$ cat config.mk
export PLATFORM = asap7
export DESIGN_NAME = id_ex_latch
export DESIGN_NICKNAME = d
export VERILOG_FILES = /design/src/rtl/cpu_types_pkg.sv /design/src/rtl/id_ex_latch_load_use_detect.sv /design/src/rtl/id_ex_latch.sv
export SDC_FILE = /design/constraint.sdc
export NUM_CORES = 1
export LEC_CHECK = 0
export BUFFER_PORTS_ARGS = -buffer_cell BUFx2_ASAP7_75t_R
export CAP_MARGIN = 25
export CORE_MARGIN = 1
export CORE_UTILIZATION = 50
export CORNER = BC
export DETAILED_ROUTE_END_ITERATION = 8
export PLACE_DENSITY = 0.89
export SYNTH_ARGS = -nofsm -noshare
export SYNTH_HDL_FRONTEND = slang
export SYNTH_SLANG_ARGS = --single-unit
$ cat constraint.sdc
# times in ps, capacitances in fF
create_clock -name CLK -period 330 [get_ports CLK]
set_clock_uncertainty 10 [all_clocks]
set_input_delay 66 -clock CLK [delete_from_list [all_inputs] [get_ports CLK]]
set_output_delay 66 -clock CLK [all_outputs]
set_load 0.5 [all_outputs]
$ cat src/rtl/cpu_types_pkg.sv
// Shared CPU types for the ID/EX stage: data/register widths, ALU opcodes,
// ID/EX FSM states and the packed ID/EX payload with its bubble value.
package cpu_types_pkg;

  typedef logic [31:0] word_t;
  typedef logic [4:0]  regbits_t;

  typedef enum logic [3:0] {
    ALU_SLL  = 4'd0,
    ALU_SRL  = 4'd1,
    ALU_ADD  = 4'd2,
    ALU_SUB  = 4'd3,
    ALU_AND  = 4'd4,
    ALU_OR   = 4'd5,
    ALU_XOR  = 4'd6,
    ALU_NOR  = 4'd7,
    ALU_SLT  = 4'd8,
    ALU_SLTU = 4'd9
  } aluop_t;

  typedef enum logic [1:0] {
    RUN    = 2'd0,
    STALL  = 2'd1,
    HALTED = 2'd2
  } idex_state_t;

  typedef struct packed {
    word_t       npc;
    logic        dren;
    logic        dwen;
    logic        regwr;
    logic [2:0]  regsel;
    regbits_t    regdst;
    regbits_t    rs;
    regbits_t    rt;
    word_t       rdat1;
    word_t       rdat2;
    word_t       imm;
    word_t       shamt;
    aluop_t      aluop;
    logic [2:0]  alusrc;
    logic        halt;
    word_t       lui;
  } idex_t;

  // A bubble is a fully cleared payload: no memory access, no writeback, no halt.
  localparam idex_t IDEX_BUBBLE = '0;

endpackage

$ cat src/rtl/id_ex_latch_load_use_detect.sv
// Load-use hazard compare: the load sitting in EX writes a register that the
// instruction in ID is about to read. r0 never creates a dependency.
module id_ex_latch_load_use_detect
  import cpu_types_pkg::*;
(
  input  logic     run,
  input  logic     ex_dren,
  input  regbits_t ex_regdst,
  input  regbits_t id_rs,
  input  regbits_t id_rt,
  input  logic     id_rtused,
  output logic     hazard
);

  assign hazard = run && ex_dren && (ex_regdst != '0) &&
                  ((ex_regdst == id_rs) || (id_rtused && (ex_regdst == id_rt)));

endmodule

$ cat src/rtl/id_ex_latch.sv
// ID/EX pipeline register with load-use bubble insertion and stall generation.
// Optional feature macro: IDEX_BUBBLE_CNT_EN adds a saturating count of
// hazard/stall bubbles on port bubble_cnt (flush bubbles are not counted).
//
//  state  | meaning
//  RUN    | normal capture of decode outputs each enabled edge
//  STALL  | inserting the remaining load-use bubbles, PC and IF/ID held
//  HALTED | halt captured; everything frozen until reset
module id_ex_latch
  import cpu_types_pkg::*;
#(
  parameter int STALL_CYCLES = 1
`ifdef IDEX_BUBBLE_CNT_EN
  , parameter int CNT_W = 16
`endif
) (
  input  logic       CLK,
  input  logic       nRST,
  input  logic       exen,
  input  logic       flush,
  input  word_t      id_nPC,
  input  word_t      id_rdat1,
  input  word_t      id_rdat2,
  input  word_t      id_imm,
  input  word_t      id_shamt,
  input  word_t      id_lui,
  input  logic       id_dREN,
  input  logic       id_dWEN,
  input  logic       id_regWr,
  input  logic       id_halt,
  input  logic [2:0] id_regSel,
  input  logic [2:0] id_ALUSrc,
  input  aluop_t     id_ALUOp,
  input  regbits_t   id_regDst,
  input  regbits_t   id_rs,
  input  regbits_t   id_rt,
  input  logic       id_rtUsed,
  output word_t      ex_nPC,
  output word_t      ex_rdat1,
  output word_t      ex_rdat2,
  output word_t      ex_imm,
  output word_t      ex_shamt,
  output word_t      ex_lui,
  output logic       ex_dREN,
  output logic       ex_dWEN,
  output logic       ex_regWr,
  output logic       ex_halt,
  output logic [2:0] ex_regSel,
  output logic [2:0] ex_ALUSrc,
  output aluop_t     ex_ALUOp,
  output regbits_t   ex_regDst,
  output regbits_t   ex_rs,
  output regbits_t   ex_rt,
  output logic       stall
`ifdef IDEX_BUBBLE_CNT_EN
  , output logic [CNT_W-1:0] bubble_cnt
`endif
);

  // cnt holds the bubbles still owed after the one inserted on the hazard edge
  localparam logic [1:0] STALL_INIT = 2'(STALL_CYCLES - 1);

  idex_state_t state_q, state_d;
  logic [1:0]  cnt_q, cnt_d;
  idex_t       ex_q, ex_d;
  idex_t       id_in;
  logic        hazard;

  // Gather decode outputs into one payload
  always_comb begin
    id_in        = IDEX_BUBBLE;
    id_in.npc    = id_nPC;
    id_in.dren   = id_dREN;
    id_in.dwen   = id_dWEN;
    id_in.regwr  = id_regWr;
    id_in.regsel = id_regSel;
    id_in.regdst = id_regDst;
    id_in.rs     = id_rs;
    id_in.rt     = id_rt;
    id_in.rdat1  = id_rdat1;
    id_in.rdat2  = id_rdat2;
    id_in.imm    = id_imm;
    id_in.shamt  = id_shamt;
    id_in.aluop  = id_ALUOp;
    id_in.alusrc = id_ALUSrc;
    id_in.halt   = id_halt;
    id_in.lui    = id_lui;
  end

  id_ex_latch_load_use_detect u_load_use_detect (
    .run       (state_q == RUN),
    .ex_dren   (ex_q.dren),
    .ex_regdst (ex_q.regdst),
    .id_rs     (id_rs),
    .id_rt     (id_rt),
    .id_rtused (id_rtUsed),
    .hazard    (hazard)
  );

  // A flush in the same cycle as a hazard wins, so no stall is raised then
  assign stall = exen && !flush && (state_q != HALTED) && (hazard || (state_q == STALL));

  // Next-state and next-payload selection: HALTED > !exen > flush > hazard/STALL > load
  always_comb begin
    state_d = state_q;
    cnt_d   = cnt_q;
    ex_d    = ex_q;
    if ((state_q != HALTED) && exen) begin
      if (flush) begin
        ex_d    = IDEX_BUBBLE;
        cnt_d   = '0;
        state_d = RUN;
      end else if (hazard) begin
        ex_d    = IDEX_BUBBLE;
        cnt_d   = STALL_INIT;
        state_d = (STALL_INIT != 2'd0) ? STALL : RUN;
      end else if (state_q == STALL) begin
        ex_d = IDEX_BUBBLE;
        if (cnt_q <= 2'd1) begin
          cnt_d   = '0;
          state_d = RUN;
        end else begin
          cnt_d = cnt_q - 2'd1;
        end
      end else begin
        ex_d = id_in;
        if (id_halt) state_d = HALTED;
      end
    end
  end

  // State, counter and payload registers
  always_ff @(posedge CLK or negedge nRST) begin
    if (!nRST) begin
      state_q <= RUN;
      cnt_q   <= '0;
      ex_q    <= IDEX_BUBBLE;
    end else begin
      state_q <= state_d;
      cnt_q   <= cnt_d;
      ex_q    <= ex_d;
    end
  end

`ifdef IDEX_BUBBLE_CNT_EN
  logic [CNT_W-1:0] bcnt_q, bcnt_d;

  // Every edge taken while stall is high loads a hazard/STALL bubble
  always_comb begin
    bcnt_d = bcnt_q;
    if (stall && (bcnt_q != '1)) bcnt_d = bcnt_q + {{(CNT_W-1){1'b0}}, 1'b1};
  end

  // Saturating bubble counter, cleared only by reset
  always_ff @(posedge CLK or negedge nRST) begin
    if (!nRST) bcnt_q <= '0;
    else       bcnt_q <= bcnt_d;
  end

  assign bubble_cnt = bcnt_q;
`endif

  assign ex_nPC    = ex_q.npc;
  assign ex_rdat1  = ex_q.rdat1;
  assign ex_rdat2  = ex_q.rdat2;
  assign ex_imm    = ex_q.imm;
  assign ex_shamt  = ex_q.shamt;
  assign ex_lui    = ex_q.lui;
  assign ex_dREN   = ex_q.dren;
  assign ex_dWEN   = ex_q.dwen;
  assign ex_regWr  = ex_q.regwr;
  assign ex_halt   = ex_q.halt;
  assign ex_regSel = ex_q.regsel;
  assign ex_ALUSrc = ex_q.alusrc;
  assign ex_ALUOp  = ex_q.aluop;
  assign ex_regDst = ex_q.regdst;
  assign ex_rs     = ex_q.rs;
  assign ex_rt     = ex_q.rt;

endmodule
$ cat asap7_excerpts/config.mk
# Excerpt of asap7/config.mk
# The design's config.mk overrides what is set with ?=.
export DONT_USE_CELLS          = *x1p*_ASAP7* *xp*_ASAP7*
export DONT_USE_CELLS          += SDF* ICG*
export PLACE_DENSITY ?= 0.60
export MIN_ROUTING_LAYER       ?= M2
export MIN_CLK_ROUTING_LAYER   ?= M4
export MAX_ROUTING_LAYER       ?= M7
$ cat asap7_excerpts/tech.lef
# Excerpt of asap7/lef/asap7_tech_1x_201209.lef
LAYER M2
  TYPE ROUTING ;
  DIRECTION HORIZONTAL ;
  WIDTH 0.018 ;
  PITCH 0.045 0.036 ;
END M2
LAYER M3
  TYPE ROUTING ;
  DIRECTION VERTICAL ;
  PITCH 0.036 ;
  WIDTH 0.018 ;
END M3
LAYER M4
  TYPE ROUTING ;
  DIRECTION HORIZONTAL ;
  PITCH 0.048 ;
  WIDTH 0.024 ;
END M4
LAYER M5
  TYPE ROUTING ;
  DIRECTION VERTICAL ;
  PITCH 0.048 ;
  WIDTH 0.024 ;
END M5
LAYER M6
  TYPE ROUTING ;
  DIRECTION HORIZONTAL ;
  PITCH 0.064 ;
  WIDTH 0.032 ;
END M6
LAYER M7
  TYPE ROUTING ;
  DIRECTION VERTICAL ;
  PITCH 0.064 ;
  WIDTH 0.032 ;
  TYPE ROUTING ;
  DIRECTION VERTICAL ;
END M7
# Excerpt of asap7/lef/asap7sc7p5t_28_R_1x_220121a.lef
SITE asap7sc7p5t
  CLASS CORE ;
  SIZE 0.054 BY 0.270 ;
END asap7sc7p5t
$ cat asap7_excerpts/setRC.tcl
# Excerpt of asap7/setRC.tcl
# Resistance in kohm and capacitance in fF, per um of wire. Final timing uses extracted values instead.
set_layer_rc -layer M2 -resistance 4.62311E-02 -capacitance 1.84542E-01
set_layer_rc -layer M3 -resistance 3.63251E-02 -capacitance 1.53955E-01
set_layer_rc -layer M4 -resistance 2.03083E-02 -capacitance 1.89434E-01
set_layer_rc -layer M5 -resistance 1.93005E-02 -capacitance 1.71593E-01
set_layer_rc -layer M6 -resistance 1.18619E-02 -capacitance 1.76146E-01
set_layer_rc -layer M7 -resistance 1.25311E-02 -capacitance 1.47030E-01
set_wire_rc -signal -resistance 3.23151E-02 -capacitance 1.73323E-01
set_wire_rc -clock -resistance 5.13971E-02 -capacitance 1.44549E-01
$ cat asap7_excerpts/cells.lib
/* Excerpt of the cell library that the flow read, with its values unchanged. Cells: for some kinds
   of gate, the type with the most instances after synthesis (run 1). It also covers part of the
   worst setup path after layout (run 1). Some of that path's arcs have their delay table, with only
   the index points near the path's slews and loads. Where several tables fit an arc's edges, the
   slowest sets its delay; tables that set no delay on this path are left out. Units and nominal
   conditions, the same in each file, are given once. Everything else is left out. */
/* asap7/lib/NLDM/asap7sc7p5t_AO_RVT_FF_nldm_211120.lib.gz */
library (asap7sc7p5t_AO_RVT_FF_nldm_211120) {
  delay_model : table_lookup;
  capacitive_load_unit (1,ff);
  leakage_power_unit : "1pW";
  time_unit : "1ps";
  voltage_unit : "1V";
  nom_temperature : 0;
  nom_voltage : 0.77;
  operating_conditions (PVT_0P77V_0C) {
    process : 1;
    temperature : 0;
    voltage : 0.77;
  }
  lu_table_template (delay_template_7x7_x1) {
    variable_1 : input_net_transition;
    variable_2 : total_output_net_capacitance;
  }
  cell (AO21x2_ASAP7_75t_R) {
    area : 0.10206;
    pin (Y) {
      direction : output;
      function : "(A1 * A2) + (B)";
      timing () {
        related_pin : "B";
        timing_sense : positive_unate;
        timing_type : combinational;
        when : "(!A1 * A2)";
        cell_rise (delay_template_7x7_x1) {
          index_1 ("10, 20, 40");
          index_2 ("1.44, 2.88, 5.76");
          values ( \
            "13.3961, 15.6574, 19.7166", \
            "15.9764, 18.2653, 22.3374", \
            "19.4953, 21.8314, 25.9568" \
          );
        }
      }
    }
    pin (A1) {
      direction : input;
      capacitance : 0.619635;
      rise_capacitance : 0.619635;
      fall_capacitance : 0.612907;
    }
    pin (A2) {
      direction : input;
      capacitance : 0.635558;
      rise_capacitance : 0.635482;
      fall_capacitance : 0.635558;
    }
    pin (B) {
      direction : input;
      capacitance : 0.635811;
      rise_capacitance : 0.628616;
      fall_capacitance : 0.635811;
    }
  }
}
/* asap7/lib/NLDM/asap7sc7p5t_INVBUF_RVT_FF_nldm_220122.lib.gz */
library (asap7sc7p5t_INVBUF_RVT_FF_nldm_211120) {
  lu_table_template (delay_template_7x7_x1) {
    variable_1 : input_net_transition;
    variable_2 : total_output_net_capacitance;
  }
  cell (BUFx2_ASAP7_75t_R) {
    area : 0.0729;
    leakage_power () {
      value : 86.9786;
    }
    pin (Y) {
      direction : output;
      function : "A";
      timing () {
        related_pin : "A";
        timing_sense : positive_unate;
        timing_type : combinational;
        cell_rise (delay_template_7x7_x1) {
          index_1 ("10, 20, 40");
          index_2 ("1.44, 2.88, 5.76");
          values ( \
            "14.375, 16.6819, 20.7855", \
            "17.1077, 19.4002, 23.4934", \
            "20.8177, 23.184, 27.2907" \
          );
        }
      }
    }
    pin (A) {
      direction : input;
      capacitance : 0.577042;
      rise_capacitance : 0.577042;
      fall_capacitance : 0.576706;
    }
  }
  cell (INVx1_ASAP7_75t_R) {
    area : 0.04374;
    leakage_power () {
      value : 32.6162;
    }
    pin (Y) {
      direction : output;
      function : "!A";
    }
    pin (A) {
      direction : input;
      capacitance : 0.683716;
      rise_capacitance : 0.683678;
      fall_capacitance : 0.683716;
    }
  }
}
/* asap7/lib/NLDM/asap7sc7p5t_OA_RVT_FF_nldm_211120.lib.gz */
library (asap7sc7p5t_OA_RVT_FF_nldm_211120) {
  cell (OA22x2_ASAP7_75t_R) {
    area : 0.1458;
    leakage_power () {
      value : 128.565;
    }
    pin (Y) {
      direction : output;
      function : "(A1 * B1) + (A1 * B2) + (A2 * B1) + (A2 * B2)";
    }
    pin (A1) {
      direction : input;
      capacitance : 0.610814;
      rise_capacitance : 0.603169;
      fall_capacitance : 0.610814;
    }
    pin (A2) {
      direction : input;
      capacitance : 0.649591;
      rise_capacitance : 0.649288;
      fall_capacitance : 0.649591;
    }
    pin (B1) {
      direction : input;
      capacitance : 0.563203;
      rise_capacitance : 0.563203;
      fall_capacitance : 0.562858;
    }
    pin (B2) {
      direction : input;
      capacitance : 0.618206;
      rise_capacitance : 0.618206;
      fall_capacitance : 0.611621;
    }
  }
}
/* asap7/lib/NLDM/asap7sc7p5t_SIMPLE_RVT_FF_nldm_211120.lib.gz */
library (asap7sc7p5t_SIMPLE_RVT_FF_nldm_250407) {
  lu_table_template (delay_template_7x7) {
    variable_1 : input_net_transition;
    variable_2 : total_output_net_capacitance;
  }
  cell (OR3x1_ASAP7_75t_R) {
    area : 0.08748;
    cell_leakage_power : 72.8067;
    leakage_power () {
      value : 72.8067;
    }
    pin (Y) {
      direction : output;
      function : "(A) + (B) + (C)";
    }
    pin (A) {
      direction : input;
      capacitance : 0.653695;
      rise_capacitance : 0.653695;
      fall_capacitance : 0.652467;
    }
    pin (B) {
      direction : input;
      capacitance : 0.613187;
      rise_capacitance : 0.60146;
      fall_capacitance : 0.613187;
    }
    pin (C) {
      direction : input;
      capacitance : 0.646268;
      rise_capacitance : 0.633163;
      fall_capacitance : 0.646268;
    }
  }
  cell (XOR2x2_ASAP7_75t_R) {
    area : 0.16038;
    pin (Y) {
      direction : output;
      function : "(A * !B) + (!A * B)";
      timing () {
        related_pin : "A";
        timing_sense : non_unate;
        timing_type : combinational;
        cell_rise (delay_template_7x7) {
          index_1 ("20, 40, 80, 160");
          index_2 ("1.44, 2.88, 5.76");
          values ( \
            "27.5547, 30.1879, 34.6614", \
            "31.3886, 34.001, 38.463", \
            "37.0121, 39.6316, 44.0942", \
            "45.4209, 48.0438, 52.5235" \
          );
        }
      }
    }
    pin (A) {
      direction : input;
      capacitance : 0.995826;
      rise_capacitance : 0.918719;
      fall_capacitance : 0.995826;
    }
    pin (B) {
      direction : input;
      capacitance : 1.08174;
      rise_capacitance : 1.08174;
      fall_capacitance : 1.0752;
    }
  }
}
/* asap7/lib/NLDM/asap7sc7p5t_SEQ_RVT_FF_nldm_220123.lib */
library (asap7sc7p5t_SEQ_RVT_FF_nldm_220123) {
  lu_table_template (delay_template_7x7) {
    variable_1 : input_net_transition;
    variable_2 : total_output_net_capacitance;
  }
  cell (DFFASRHQNx1_ASAP7_75t_R) {
    area : 0.37908;
    leakage_power () {
      value : 190.671;
    }
    pin (QN) {
      direction : output;
      function : "IQN";
      timing () {
        related_pin : "CLK";
        timing_sense : non_unate;
        timing_type : rising_edge;
        cell_fall (delay_template_7x7) {
          index_1 ("10, 20, 40");
          index_2 ("2.88, 5.76, 11.52");
          values ( \
            "48.2945, 57.9249, 73.4601", \
            "51.0991, 60.73, 76.2625", \
            "55.2367, 64.8754, 80.4174" \
          );
        }
      }
    }
    pin (CLK) {
      direction : input;
      capacitance : 0.503152;
      rise_capacitance : 0.503152;
      fall_capacitance : 0.502958;
    }
    pin (D) {
      direction : input;
      capacitance : 0.623429;
      rise_capacitance : 0.623429;
      fall_capacitance : 0.620511;
    }
    pin (RESETN) {
      direction : input;
      capacitance : 0.802909;
      rise_capacitance : 0.802909;
      fall_capacitance : 0.800303;
    }
    pin (SETN) {
      direction : input;
      capacitance : 1.16446;
      rise_capacitance : 1.16211;
      fall_capacitance : 1.16446;
    }
    ff (IQN,IQNN) {
      clear : "!SETN";
      clocked_on : "CLK";
      next_state : "!D";
      preset : "!RESETN";
    }
  }
}
Yosys cells after proc, flatten, opt, wreduce, memory -nomap -nowiden
Cells that the tools add are included.
{"block": "word_totals", "word_cells": 54, "input_bits": 226, "register_bits": 225, "output_inout_bits": 222}
{"block": "classes", "magnitude_cmp": 1, "n_eq_ne": 5, "n_reduce_logical": 17, "n_mux": 12, "n_addsub": 1}
{"cell": "221-bit 2-to-1 mux", "count": 3}
{"cell": "2-bit 2-to-1 mux", "count": 9}
{"cell": "5-bit == test", "count": 2}
{"cell": "1-bit logical AND", "count": 8}
{"cell": "5-bit nonzero test", "count": 1}
{"cell": "4-bit by 3-bit inequality test with 1-bit output (second input constant)", "count": 1}
{"cell": "4-bit nonzero test", "count": 1}
{"cell": "3-bit AND reduction", "count": 1}
{"cell": "3-bit nonzero test", "count": 1}
{"cell": "2-bit by 1-bit == test with 1-bit output (second input constant)", "count": 1}
{"cell": "2-bit by 1-bit <= comparator with 1-bit output (second input constant)", "count": 1}
{"cell": "2-bit zero test", "count": 1}
{"cell": "1-bit logical OR", "count": 2}
{"cell": "2-bit inequality test (second input constant)", "count": 1}
{"cell": "2-bit AND reduction", "count": 1}
{"cell": "2-bit by 1-bit subtractor with 2-bit output (second input constant)", "count": 1}
{"cell": "1-bit zero test", "count": 1}

Longest topological paths before layout
Gate-level depths: netlist (run 1).
{"block": "logic_depth", "ltp_word": 6, "mapped_depth": 7, "depth_no_buf": 4}

By module
From an unflattened synthesis (run 1), not the netlist that was laid out.
{"block": "unflattened", "hier_cells": 1008, "area_unflattened_um2": 184.262}
{"module": "id_ex_latch", "cells_per_inst": 991, "n_inst": 1, "seq_area_each_um2": 84.156, "area_per_inst_um2": 182.002}
{"module": "id_ex_latch_load_use_detect", "cells_per_inst": 17, "n_inst": 1, "seq_area_each_um2": 0.000, "area_per_inst_um2": 2.260}

Least setup slack after synthesis (run 1)
OpenSTA, ideal clock, no wires.
{"block": "synth_timing", "kind": "input port to output port", "from": "input id_rs[3]", "to": "output stall", "setup_slack_ps": 71.6, "stages": 6, "required_time_ps": 254.0, "n_path_buf": 2, "arrival_time_ps": 182.4, "cell_sequence": "XOR2x2 -> AND5x1 -> AO21x1 -> BUFx6f -> BUFx12f -> AND3x1"}
{"block": "synth_between", "elab_chain_len": 5}
{"element": "from (decl)", "line_no": "id_ex_latch.sv:35", "rtl": "input regbits_t id_rs,"}
{"element": "5-bit == test", "line_no": "id_ex_latch_load_use_detect.sv:16", "rtl": "((ex_regdst == id_rs) || (id_rtused && (ex_regdst == id_rt)));"}
{"element": "1-bit logical OR", "line_no": "id_ex_latch_load_use_detect.sv:16"}
{"element": "1-bit logical AND", "line_no": "id_ex_latch_load_use_detect.sv:15", "rtl": "assign hazard = run && ex_dren && (ex_regdst != '0) &&"}
{"element": "1-bit logical OR", "line_no": "id_ex_latch.sv:101", "rtl": "assign stall = exen && !flush && (state_q != HALTED) && (hazard || (state_q == STALL));"}
{"element": "1-bit logical AND", "line_no": "id_ex_latch.sv:101"}
{"element": "to (decl)", "line_no": "id_ex_latch.sv:54", "rtl": "output logic stall"}
No other way between the ends.

Worst setup path in the final report (run 1)
{"block": "layout_timing", "from": "register ex_q (netlist bit ex_regDst[3])", "to": "output stall"}
{"block": "layout_between", "elab_chain_len": 6, "elab_cells_between_ends": 9, "classes_between": "eq/ne: 2; reduce/logical: 7"}
{"element": "from (decl)", "line_no": "id_ex_latch.sv:65", "rtl": "idex_t ex_q, ex_d;"}
{"element": "from (signal assigned)", "line_no": "id_ex_latch.sv:137", "rtl": "ex_q <= IDEX_BUBBLE;"}
{"element": "from (signal assigned)", "line_no": "id_ex_latch.sv:141", "rtl": "ex_q <= ex_d;"}
{"element": "5-bit == test", "line_no": "id_ex_latch_load_use_detect.sv:16"}
{"element": "1-bit logical AND", "line_no": "id_ex_latch_load_use_detect.sv:16"}
{"element": "1-bit logical OR", "line_no": "id_ex_latch_load_use_detect.sv:16"}
{"element": "1-bit logical AND *", "line_no": "id_ex_latch_load_use_detect.sv:15"}
{"element": "1-bit logical OR *", "line_no": "id_ex_latch.sv:101"}
{"element": "1-bit logical AND *", "line_no": "id_ex_latch.sv:101"}
Mark *: on every way between the ends. The rest lies on a longest branch, timed or not.

Cells and area after synthesis (run 1), for the excerpt's cell types
{"lib_cell": "INVx1", "count": 443, "total_area_um2": 19.377}
{"lib_cell": "DFFASRHQNx1", "count": 222, "total_area_um2": 84.156}
{"lib_cell": "OA22x2", "count": 221, "total_area_um2": 32.222}
{"lib_cell": "OR3x1", "count": 221, "total_area_um2": 19.333}
{"lib_cell": "BUFx2", "count": 85, "total_area_um2": 6.196}
{"lib_cell": "XOR2x2", "count": 10, "total_area_um2": 1.604}
{"lib_cell": "types not in the excerpt (14)", "count": 271, "total_area_um2": 33.753}
{"lib_cell": "all cells", "count": 1473, "total_area_um2": 196.640}

Worst setup path after layout (run 1), arc by arc
Extracted parasitics: loads include the wires, and delays are computed at the effective capacitance, not at the whole load.
{"block": "layout_path_start", "kind": "flip-flop to output port", "launch_clk_at_ps": 73.3}
{"lib_cell": "DFFASRHQNx1", "pins": "CLK -> QN", "edge_in_out": "rise -> fall", "wire_delay_in_ps": 0.0, "input_slew_ps": 12.6, "fanout": 5, "load_fF": 6.28, "arc_delay_ps": 59.7}
{"lib_cell": "XOR2x2", "pins": "A -> Y", "edge_in_out": "fall -> rise", "wire_delay_in_ps": 0.9, "input_slew_ps": 44.5, "fanout": 1, "load_fF": 0.66, "arc_delay_ps": 30.6}
{"lib_cell": "AND5x1", "pins": "E -> Y", "edge_in_out": "rise -> rise", "wire_delay_in_ps": 0.0, "input_slew_ps": 7.2, "fanout": 1, "load_fF": 1.36, "arc_delay_ps": 31.3}
{"lib_cell": "AO21x2", "pins": "B -> Y", "edge_in_out": "rise -> rise", "wire_delay_in_ps": 0.2, "input_slew_ps": 15.7, "fanout": 2, "load_fF": 2.05, "arc_delay_ps": 15.8}
{"lib_cell": "AND3x1", "pins": "B -> Y", "edge_in_out": "rise -> rise", "wire_delay_in_ps": 0.1, "input_slew_ps": 10.3, "fanout": 1, "load_fF": 0.82, "arc_delay_ps": 18.1}
{"lib_cell": "BUFx2", "pins": "A -> Y", "edge_in_out": "rise -> rise", "wire_delay_in_ps": 0.1, "input_slew_ps": 10.5, "fanout": 1, "load_fF": 1.18, "arc_delay_ps": 14.1}
{"block": "layout_path_end", "arrival_time_ps": 244.5, "required_time_ps": 254.0, "setup_slack_ps": 9.5}

==> flow_metrics.py, run 1 <==
metrics = {
    "timing": {
        "setup-tns-final_ps": 0,
        "setup_ws_ps": 9.50,
        "timing.final.max_slew_violations": 0,
        "slew-limit-headroom_pct": 38.1,
        "period_minus_slack_ps": 321,
        "fmax_ghz": 3.12,
        "worst_pin_slew_ps": 198,
        "timing.final.crit_share_pct": 97.1,
        "hold_violations": 0,
        "hold_ws_ps": 4.49,
        "report.final.setup_viol": 0,
        "grt_setup_unrepaired": "false",
    },
    "route": {
        "firstDrtPassIters": 4,
        "drt_drc_violations_left": 0,
        "wl_mm": 5.01,
        "drt-initial-drc-count": 334,
        "wire_per_inst_um": 2.21,
        "route.vias.total": 15900,
        "detail-route-antenna-nets": 0,
        "vias_per_instance": 7.03,
    },
    "power": {
        "share_clk_of_total_power_pct": 21.7,
        "cell_internal_pwr_mw": 2.68,
        "leakagePower_nw": 107,
        "total_switching_power_mw": 1.44,
        "pwr-share-seq_pct": 36.6,
        "netSwitchingFraction_pct": 34.9,
        "power_density_nw_per_um2": 16900,
        "comb_power_share_pct": 41.7,
        "power.ir.vdd_worst_mv": 4.86,
    },
    "logic_synthesis": {
        "synth_warn": 1,
        "synth_common_cells": "INVx1, DFFASRHQNx1, OA22x2, OAI21x1, OR3x1",
        "synth.largest_area_cell": "DFFASRHQNx1",
        "yosys_register_bits": 222,
        "seq_area_frac_synth_pct": 42.8,
        "synth.area.top_cells": "DFFASRHQNx1, OA22x2, OAI21x1",
        "avgSynthCellArea_um2": 0.133,
        "post-synth-top-count-cell": "INVx1",
        "syn-instance-count": 1473,
        "async_reset_ff_share_pct": 100,
        "post-synth-top-area-fraction_pct": 42.8,
        "synth.cell_area_um2": 197,
        "ys_dominant_reg_cell": "DFFASRHQNx1",
        "synth_cell_type_count": 20,
    },
    "global_route": {
        "gr-total-overflow": 0,
        "grtUsagem3_pct": 25.3,
        "top_usage_layer": "M2",
        "globalRoutem2Util_pct": 26.3,
        "grt_first_pass_wirelength_mm": 7.81,
        "grt_pass1_vias": 15200,
        "grt_start_max_net_pins": 80,
        "gr_util_m4_pct": 4.24,
        "grt_usage_pct": 12.3,
    },
    "worst_setup_path": {
        "ff2ff_setup_slack_ps": 55,
        "r2r_start": "ex_regDst[2]$_DFFE_PN0P_",
        "worstPathRequired_ps": 254,
        "ff2ff_path_depth": 6,
        "data_arrival_at_the_endpoint_of_the_critical_path_ps": 245,
        "type_of_the_worst_setup_path": "flip-flop to output pin",
        "crit_path_max_fanout": 5,
        "crit_path_end_kind": "output pin",
        "r2r_end": "ex_shamt[13]$_DFFE_PN0P_",
        "critPathLaunchType": "flip-flop",
    },
    "clocking": {
        "clock_sinks": 222,
        "numCtsBuffers": 26,
        "postCtsHoldBufs": 2,
        "clockBufferDepth": 3,
        "tritoncts": "done",
        "setup_fix_buffers_added_after_clock_tree_synthesis": 0,
        "clk_root_buffer_cell": "BUFx4",
        "clkTransAtPathRegs_ps": 13,
        "clkLatencyLatePin_ps": 74,
        "ctsResizeCount": 0,
        "htreeDepth": 1,
    },
    "status": {
        "outcome": "finished, final reports clean",
    },
    "place": {
        "placed_cells": 2212,
        "io_buffers": 447,
        "place.detailed.hpwl_mm": 3.70,
        "dpl_worst_slack_ps": 68.5,
        "final_weighted_congestion_in_routability_driven_placement": 0.584,
    },
    "min_path": {
        "holdCritPathClass": "primary input to flip-flop",
        "min_path_cells": 4,
        "hold_end": "ex_rdat1[30]$_DFFE_PN0P_",
        "hold_start": "id_rdat1[30]",
    },
    "cells_and_area": {
        "finalNetCount": 2325,
        "layout-area-overhead-vs-synth_pct": 23.6,
        "final_cells": 2263,
        "layout-drive-gt1-share_pct": 36.8,
        "n_antenna_cell": 0,
        "fillerInstances": 1789,
    },
    "floorplan": {
        "die_area_um2": 477,
        "floorplan.die.width_um": 21.8,
        "floorplan.initialDensity_pct": 50.5,
        "dieHeight_um": 21.8,
        "placeableCoreArea_um2": 390,
        "count_of_standard_cell_rows": 73,
        "top_level_ports": 448,
    },
    "job": {
        "max_cap_viol_count": 0,
    },
}
==> how the worst max path moves through the flow <==
stage                                   from                  endpoint  slack (ps)  cells after the start
floorplan                           id_rs[3]                     stall          72                      6
global placement                    id_rs[3]    state_q[1]$_DFFE_PN0P_          71                      7
detailed placement                  id_rs[3]  ex_rdat2[27]$_DFFE_PN0P_          69                      7
CTS                 ex_regDst[3]$_DFFE_PN0P_                     stall          10                      5
global route        ex_regDst[0]$_DFFE_PN0P_                     stall           1                      4
finish              ex_regDst[3]$_DFFE_PN0P_                     stall           9                      5
==> stage by stage <==
| step | area (um^2) | util (%) | power [mW] |
|---|---|---|---|
| global route | 243 | 62.4 | 4.25 |
| floorplan | 206 | - | 2.73 |
| CTS | 243 | 62.3 | 4.11 |
| detailed placement | 236 | 60.5 | 3.23 |
| global placement | 236 | 60.5 | 3.20 |
| finish | 243 | 62.4 | 4.12 |
==> per-layer routing <==
metal,wire (um),part of all wire [%],up-vias
M1,-,-,5797
M2,1500,30,8334
M3,2450,49,1472
M4,749,15,313
M5,307,6.1,4
M6,1,0.020,0
M7,0,0,-
==> registers in the layout, summed over array words and instances (netlist names), 3 cells and up <==
register / count
ex_nPC: 32
ex_regDst: 5
ex_ALUSrc: 3
ex_rdat2: 32
ex_regSel: 3
ex_shamt: 32
ex_ALUOp: 4
ex_rs: 5
ex_rdat1: 32
ex_imm: 32
ex_rt: 5
ex_lui: 32
==> layout make-up <==
cell class,instances,area [um^2],area share [%]
clock buffers,46,6.98,2.87
inverters,443,19.4,7.97
multi-input cells,685,80.4,33.1
flip-flops and latches,222,84.2,34.6
well taps,146,4.26,1.75
tie cells,222,9.71,3.99
repair buffers,499,38.2,15.7
==> worst max-delay path, stage by stage (launching register included) <==
cell and delay, ps:
DFFASRHQNx1 60, XOR2x2 31, AND5x1 31, AO21x2 16, AND3x1 18, BUFx2 14
==> placed cells by master (no fill, tap or decap), types with 2 or more instances in the layout <==
cell           n
AND4x1         2
BUFx12         3
BUFx2        460
BUFx3         28
BUFx4          5
BUFx6f        19
BUFx8         30
DFFASRHQNx1  222
INVx1        443
NOR2x1         2
OA22x2       221
OAI21x1      221
OR3x1        221
TIEHIx1      222
XOR2x2        10
==> cell families after synthesis <==
logic type             Yosys count  share of synthesized area (%)
other                            1                         0.0222
buffers and inverters          565                           16.4
AO/OA/AOI/OAI                  445                           29.7
XOR/XNOR                        10                          0.816
flip-flops                     222                           42.8
AND/OR/NAND/NOR                230                           10.3
==> power by group through the flow <==
stage | sequential (mW) | combinational (mW) | clock, mW
global route | 1.52 | 1.80 | 0.931
detailed placement | 1.52 | 1.71 | 0
floorplan | 1.48 | 1.25 | 0
CTS | 1.50 | 1.72 | 0.896
finish | 1.51 | 1.72 | 0.895
global placement | 1.51 | 1.68 | 0
No activity file was read; power rests on OpenSTA's default activity.
==> inputs of run 2 (changes only) <==
RECOVER_POWER = 25   (was default)
==> flow_metrics.py, run 2 (same netlist as run 1, synthesis figures left out) <==
metrics = {
    "route": {
        "wl_mm": 5.01,
        "vias_per_instance": 7.03,
        "drt_drc_violations_left": 0,
        "wire_per_inst_um": 2.21,
        "firstDrtPassIters": 4,
        "detail-route-antenna-nets": 0,
        "route.vias.total": 15900,
        "drt-initial-drc-count": 334,
    },
    "place": {
        "io_buffers": 447,
        "final_weighted_congestion_in_routability_driven_placement": 0.584,
        "dpl_worst_slack_ps": 68.5,
        "place.detailed.hpwl_mm": 3.70,
        "placed_cells": 2212,
        "place_area_um2": 236,
    },
    "timing": {
        "timing.final.crit_share_pct": 97.1,
        "setup_ws_ps": 9.50,
        "period_minus_slack_ps": 321,
        "slew-limit-headroom_pct": 38.1,
        "setup-tns-final_ps": 0,
        "report.final.setup_viol": 0,
        "worst_pin_slew_ps": 198,
        "grt_setup_unrepaired": "false",
        "timing.final.max_slew_violations": 0,
        "hold_violations": 0,
        "fmax_ghz": 3.12,
    },
    "worst_setup_path": {
        "worstPathRequired_ps": 254,
        "worstPathCellList": "XOR2x2 > AND5x1 > AO21x2 > AND3x1 > BUFx2",
        "crit_path_end_kind": "output pin",
        "crit_path_top_delay_cell": "DFFASRHQNx1",
        "type_of_the_worst_setup_path": "flip-flop to output pin",
        "crit_path_max_fanout": 5,
        "data_arrival_at_the_endpoint_of_the_critical_path_ps": 245,
        "slowest_stage_delay_cp_ps": 60,
        "critPathLaunchType": "flip-flop",
    },
    "power": {
        "pwr-share-seq_pct": 36.6,
        "cell_internal_pwr_mw": 2.68,
        "comb_power_share_pct": 41.6,
        "totalPowerFinal_mw": 4.12,
        "leakagePower_nw": 107,
        "total_switching_power_mw": 1.44,
        "power.ir.vdd_worst_mv": 4.86,
        "netSwitchingFraction_pct": 34.9,
        "share_clk_of_total_power_pct": 21.7,
        "power_density_nw_per_um2": 16900,
    },
    "global_route": {
        "grtUsagem3_pct": 25.3,
        "gr_util_m4_pct": 4.24,
        "gr-total-overflow": 0,
        "grt_pass1_vias": 15200,
        "grt_start_max_net_pins": 80,
        "top_usage_layer": "M2",
        "globalRoutem2Util_pct": 26.3,
        "grt_first_pass_wirelength_mm": 7.81,
        "grt_usage_pct": 12.3,
    },
    "clocking": {
        "clkTransAtPathRegs_ps": 13,
        "numCtsBuffers": 26,
        "tritoncts": "done",
        "clkLatencyLatePin_ps": 74,
        "htreeDepth": 1,
        "setup_fix_buffers_added_after_clock_tree_synthesis": 0,
        "clockBufferDepth": 3,
        "clk_root_buffer_cell": "BUFx4",
        "postCtsHoldBufs": 2,
        "ctsResizeCount": 0,
        "clock_sinks": 222,
    },
    "floorplan": {
        "count_of_standard_cell_rows": 73,
        "die_area_um2": 477,
        "placeableCoreArea_um2": 390,
        "floorplan.die.width_um": 21.8,
        "top_level_ports": 448,
        "floorplan.initialDensity_pct": 50.5,
        "dieHeight_um": 21.8,
    },
    "cells_and_area": {
        "sequential_cell_area_um2": 84.2,
        "final_area_um2": 243,
        "layout-area-overhead-vs-synth_pct": 23.5,
        "layout-drive-gt1-share_pct": 36.8,
        "area_taken_by_multi_input_logic_gates_um2": 80.4,
        "layout.cells.most_common": "BUFx2",
        "finalNetCount": 2325,
        "fillerInstances": 1795,
        "final_cells": 2263,
        "n_antenna_cell": 0,
        "most-common-layout-cells": "BUFx2, INVx1, DFFASRHQNx1, TIEHIx1",
    },
    "min_path": {
        "holdCritPathClass": "primary input to flip-flop",
    },
    "job": {
        "max_cap_viol_count": 0,
    },
    "status": {
        "outcome": "finished, final reports clean",
    },
}
[run 2: cell types whose count changed in the layout (fill, tap and decap cells not counted)]
cell,change
BUFx2,+7
BUFx3,-4
BUFx6f,-2
BUFx4,-1
[run 2: cell type report]
cell class / count / area share (%)
multi-input combinational: 685 / 33.1
timing repair buffer: 499 / 15.6
tie: 222 / 4.00
tap: 146 / 1.75
sequential: 222 / 34.7
inverter: 443 / 7.98
clock buffer: 46 / 2.88
[run 2: final timing paths]
| check | start | end | slack, ps | depth (start not counted) |
|---|---|---|---|---|
| max | ex_regDst[3]$_DFFE_PN0P_ | stall | 9 | 5 |
| min | id_rdat1[30] | ex_rdat1[30]$_DFFE_PN0P_ | 4 | 4 |
| max reg2reg | ex_regDst[2]$_DFFE_PN0P_ | ex_shamt[13]$_DFFE_PN0P_ | 55 | 6 |
| min reg2reg | ex_rdat1[26]$_DFFE_PN0P_ | ex_rdat1[26]$_DFFE_PN0P_ | 39 | 2 |
| max in group asynchronous | nRST | ex_imm[27]$_DFFE_PN0P_ | 176 | 3 |
| min in group asynchronous | nRST | ex_rdat1[4]$_DFFE_PN0P_ | 21 | 2 |
[run 2: metal layers]
layer | wire length, um | vias up
M1 | - | 5797
M6 | 1 | 0
M3 | 2450 | 1471
M4 | 748 | 313
M7 | 0 | -
M5 | 307 | 4
M2 | 1500 | 8328
[run 2: power by group through the flow]
stage | sequential [mW] | combinational [mW] | clock [mW]
after floorplan | 1.48 | 1.25 | 0
after global placement | 1.51 | 1.68 | 0
after detailed placement | 1.52 | 1.71 | 0
after CTS | 1.50 | 1.72 | 0.896
after global routing | 1.52 | 1.79 | 0.931
final | 1.51 | 1.71 | 0.895
[run 2: per-stage QoR]
| stage | hold WS [ps] | util, % |
|---|---|---|
| after floorplan | 37.3 | - |
| after global placement | 37.9 | 60.5 |
| after detailed placement | 38.5 | 60.5 |
| after CTS | 1.02 | 62.3 |
| after global routing | 0.0145 | 62.3 |
| final | 4.49 | 62.3 |
[run 2: worst max-delay path, delay by kind of cell (launching register included)]
kind,cells,cell delay [ps]
xor gates and xnor gates,1,31
AOI/OAI and AO/OA,1,16
DFF,1,60
buffers and inverters,1,14
and+or+nand+nor,2,49
==> inputs of run 3 (changes only) <==
clock period = 390 ps   (was 330 ps; I/O delays follow)
==> flow_metrics.py, run 3 (same netlist as run 1, synthesis figures left out) <==
metrics = {
    "status": {
        "outcome": "complete, but fails checks",
        "violations": "max-slew violations",
    },
    "route": {
        "routed-wl-m3_mm": 2.46,
        "drt-initial-drc-count": 361,
        "detail-route-antenna-nets": 0,
        "routedLengthm2_mm": 1.51,
        "route.vias.total": 15900,
        "topRoutingLayerUsed": "M5",
        "wire_per_inst_um": 2.24,
        "m4WireLength_um": 769,
        "firstDrtPassIters": 5,
        "vias_per_instance": 7.07,
        "wl_mm": 5.04,
        "drt_drc_violations_left": 0,
    },
    "worst_setup_path": {
        "type_of_the_worst_setup_path": "flip-flop to flip-flop",
        "critPathLaunchType": "flip-flop",
        "data_arrival_at_the_endpoint_of_the_critical_path_ps": 406,
        "r2r_end": "ex_shamt[21]$_DFFE_PN0P_",
        "worstPathRequired_ps": 434,
        "crit_path_max_fanout": 222,
        "r2r_start": "ex_regDst[3]$_DFFE_PN0P_",
        "ff2ff_path_depth": 5,
        "crit_path_end_kind": "flip-flop",
        "ff2ff_setup_slack_ps": 28,
    },
    "timing": {
        "timing.final.crit_share_pct": 92.9,
        "fmax_ghz": 2.76,
        "setup_ws_ps": 27.5,
        "grt_setup_unrepaired": "false",
        "report.final.setup_viol": 0,
        "period_minus_slack_ps": 362,
        "hold_violations": 0,
        "worst_pin_slew_ps": 366,
        "timing.final.max_slew_violations": 52,
        "hold_ws_ps": 15.4,
        "slew-limit-headroom_pct": -14.5,
        "setup-tns-final_ps": 0,
    },
    "clocking": {
        "htreeDepth": 1,
        "tritoncts": "done",
        "clkTransAtPathRegs_ps": 13,
        "ctsResizeCount": 0,
        "setup_fix_buffers_added_after_clock_tree_synthesis": 0,
        "clkLatencyLatePin_ps": 73,
        "numCtsBuffers": 27,
        "clock_sinks": 222,
        "postCtsHoldBufs": 0,
        "clockBufferDepth": 3,
        "clk_root_buffer_cell": "BUFx4",
    },
    "cells_and_area": {
        "layout.cells.most_common": "BUFx2",
        "n_antenna_cell": 0,
        "most-common-layout-cells": "BUFx2, INVx1, DFFASRHQNx1, TIEHIx1",
        "final_area_um2": 242,
        "layout-drive-gt1-share_pct": 36.3,
        "finalNetCount": 2304,
        "fillerInstances": 1831,
        "layout-area-overhead-vs-synth_pct": 23.2,
        "final_cells": 2244,
        "utilization_pct": 62.2,
    },
    "global_route": {
        "grt_first_pass_wirelength_mm": 7.83,
        "grt_start_max_net_pins": 223,
        "grt_pass1_vias": 15000,
        "gr-total-overflow": 0,
        "grt_usage_pct": 12.4,
    },
    "floorplan": {
        "placeableCoreArea_um2": 390,
        "count_of_standard_cell_rows": 73,
        "top_level_ports": 448,
        "floorplan.die.width_um": 21.8,
        "dieHeight_um": 21.8,
        "die_area_um2": 477,
        "floorplan.initialDensity_pct": 50.5,
    },
    "power": {
        "pwr-share-seq_pct": 35.7,
        "share_clk_of_total_power_pct": 24.0,
        "comb_power_share_pct": 40.3,
        "power.ir.vdd_worst_mv": 3.76,
        "leakagePower_nw": 106,
        "total_switching_power_mw": 1.23,
        "totalPowerFinal_mw": 3.56,
        "power_density_nw_per_um2": 14700,
        "cell_internal_pwr_mw": 2.34,
        "netSwitchingFraction_pct": 34.4,
    },
    "place": {
        "io_buffers": 447,
        "place.detailed.hpwl_mm": 3.59,
        "placed_cells": 2195,
        "final_weighted_congestion_in_routability_driven_placement": 0.587,
        "dpl_worst_slack_ps": 80.9,
        "place_area_um2": 234,
    },
    "min_path": {
        "hold_end": "state_q[1]$_DFFE_PN0P_",
        "hold_start": "id_halt",
        "min_path_cells": 3,
        "holdCritPathClass": "primary input to flip-flop",
    },
    "job": {
        "max_cap_viol_count": 0,
    },
}
-- run 3: area by class of cell --
| cell class | count | area, um^2 | share of cell area, % |
|---|---|---|---|
| Clock inverter | 2 | 0.394 | 0.163 |
| Inverter | 443 | 19.4 | 8.00 |
| Sequential cell | 222 | 84.2 | 34.8 |
| Clock buffer | 47 | 7.95 | 3.28 |
| Tap cell | 146 | 4.26 | 1.76 |
| Multi-Input combinational cell | 685 | 80.4 | 33.2 |
| Timing Repair Buffer | 477 | 36.0 | 14.8 |
| Tie cell | 222 | 9.71 | 4.01 |
-- run 3: power groups by stage --
stage / Clock (mW) / Combinational [mW] / Sequential (mW)
after CTS: 0.859 / 1.43 / 1.27
after global routing: 0.889 / 1.50 / 1.29
after floorplan: 0 / 1.05 / 1.25
after detailed placement: 0 / 1.43 / 1.29
final: 0.856 / 1.44 / 1.27
after global placement: 0 / 1.41 / 1.28
-- run 3: worst max path at each step --
stage / end / depth (start not counted) / slack (ps) / start
6_report: ex_shamt[21]$_DFFE_PN0P_ / 5 / 28 / ex_regDst[3]$_DFFE_PN0P_
5_1_grt: stall / 5 / 20 / ex_regDst[3]$_DFFE_PN0P_
3_5_place_dp: stall / 6 / 81 / id_rs[3]
3_3_place_gp: stall / 6 / 81 / id_rs[3]
4_1_cts: stall / 5 / 29 / ex_regDst[3]$_DFFE_PN0P_
2_1_floorplan: stall / 6 / 108 / id_rs[3]
-- run 3: metal layers --
layer / vias to the layer above / global-route usage, %
M7: - / 0
M5: 0 / 4.45
M6: 0 / 0
M4: 319 / 4.80
M1: 5757 / -
M2: 8347 / 26.7
M3: 1446 / 25.0
-- run 3: critical path, stage by stage (launching register included) --
cell and delay, ps:
DFFASRHQNx1 59, AND4x1 27, AOI211x1 27, BUFx24 38
OA22x2 59, OAI21x1 7
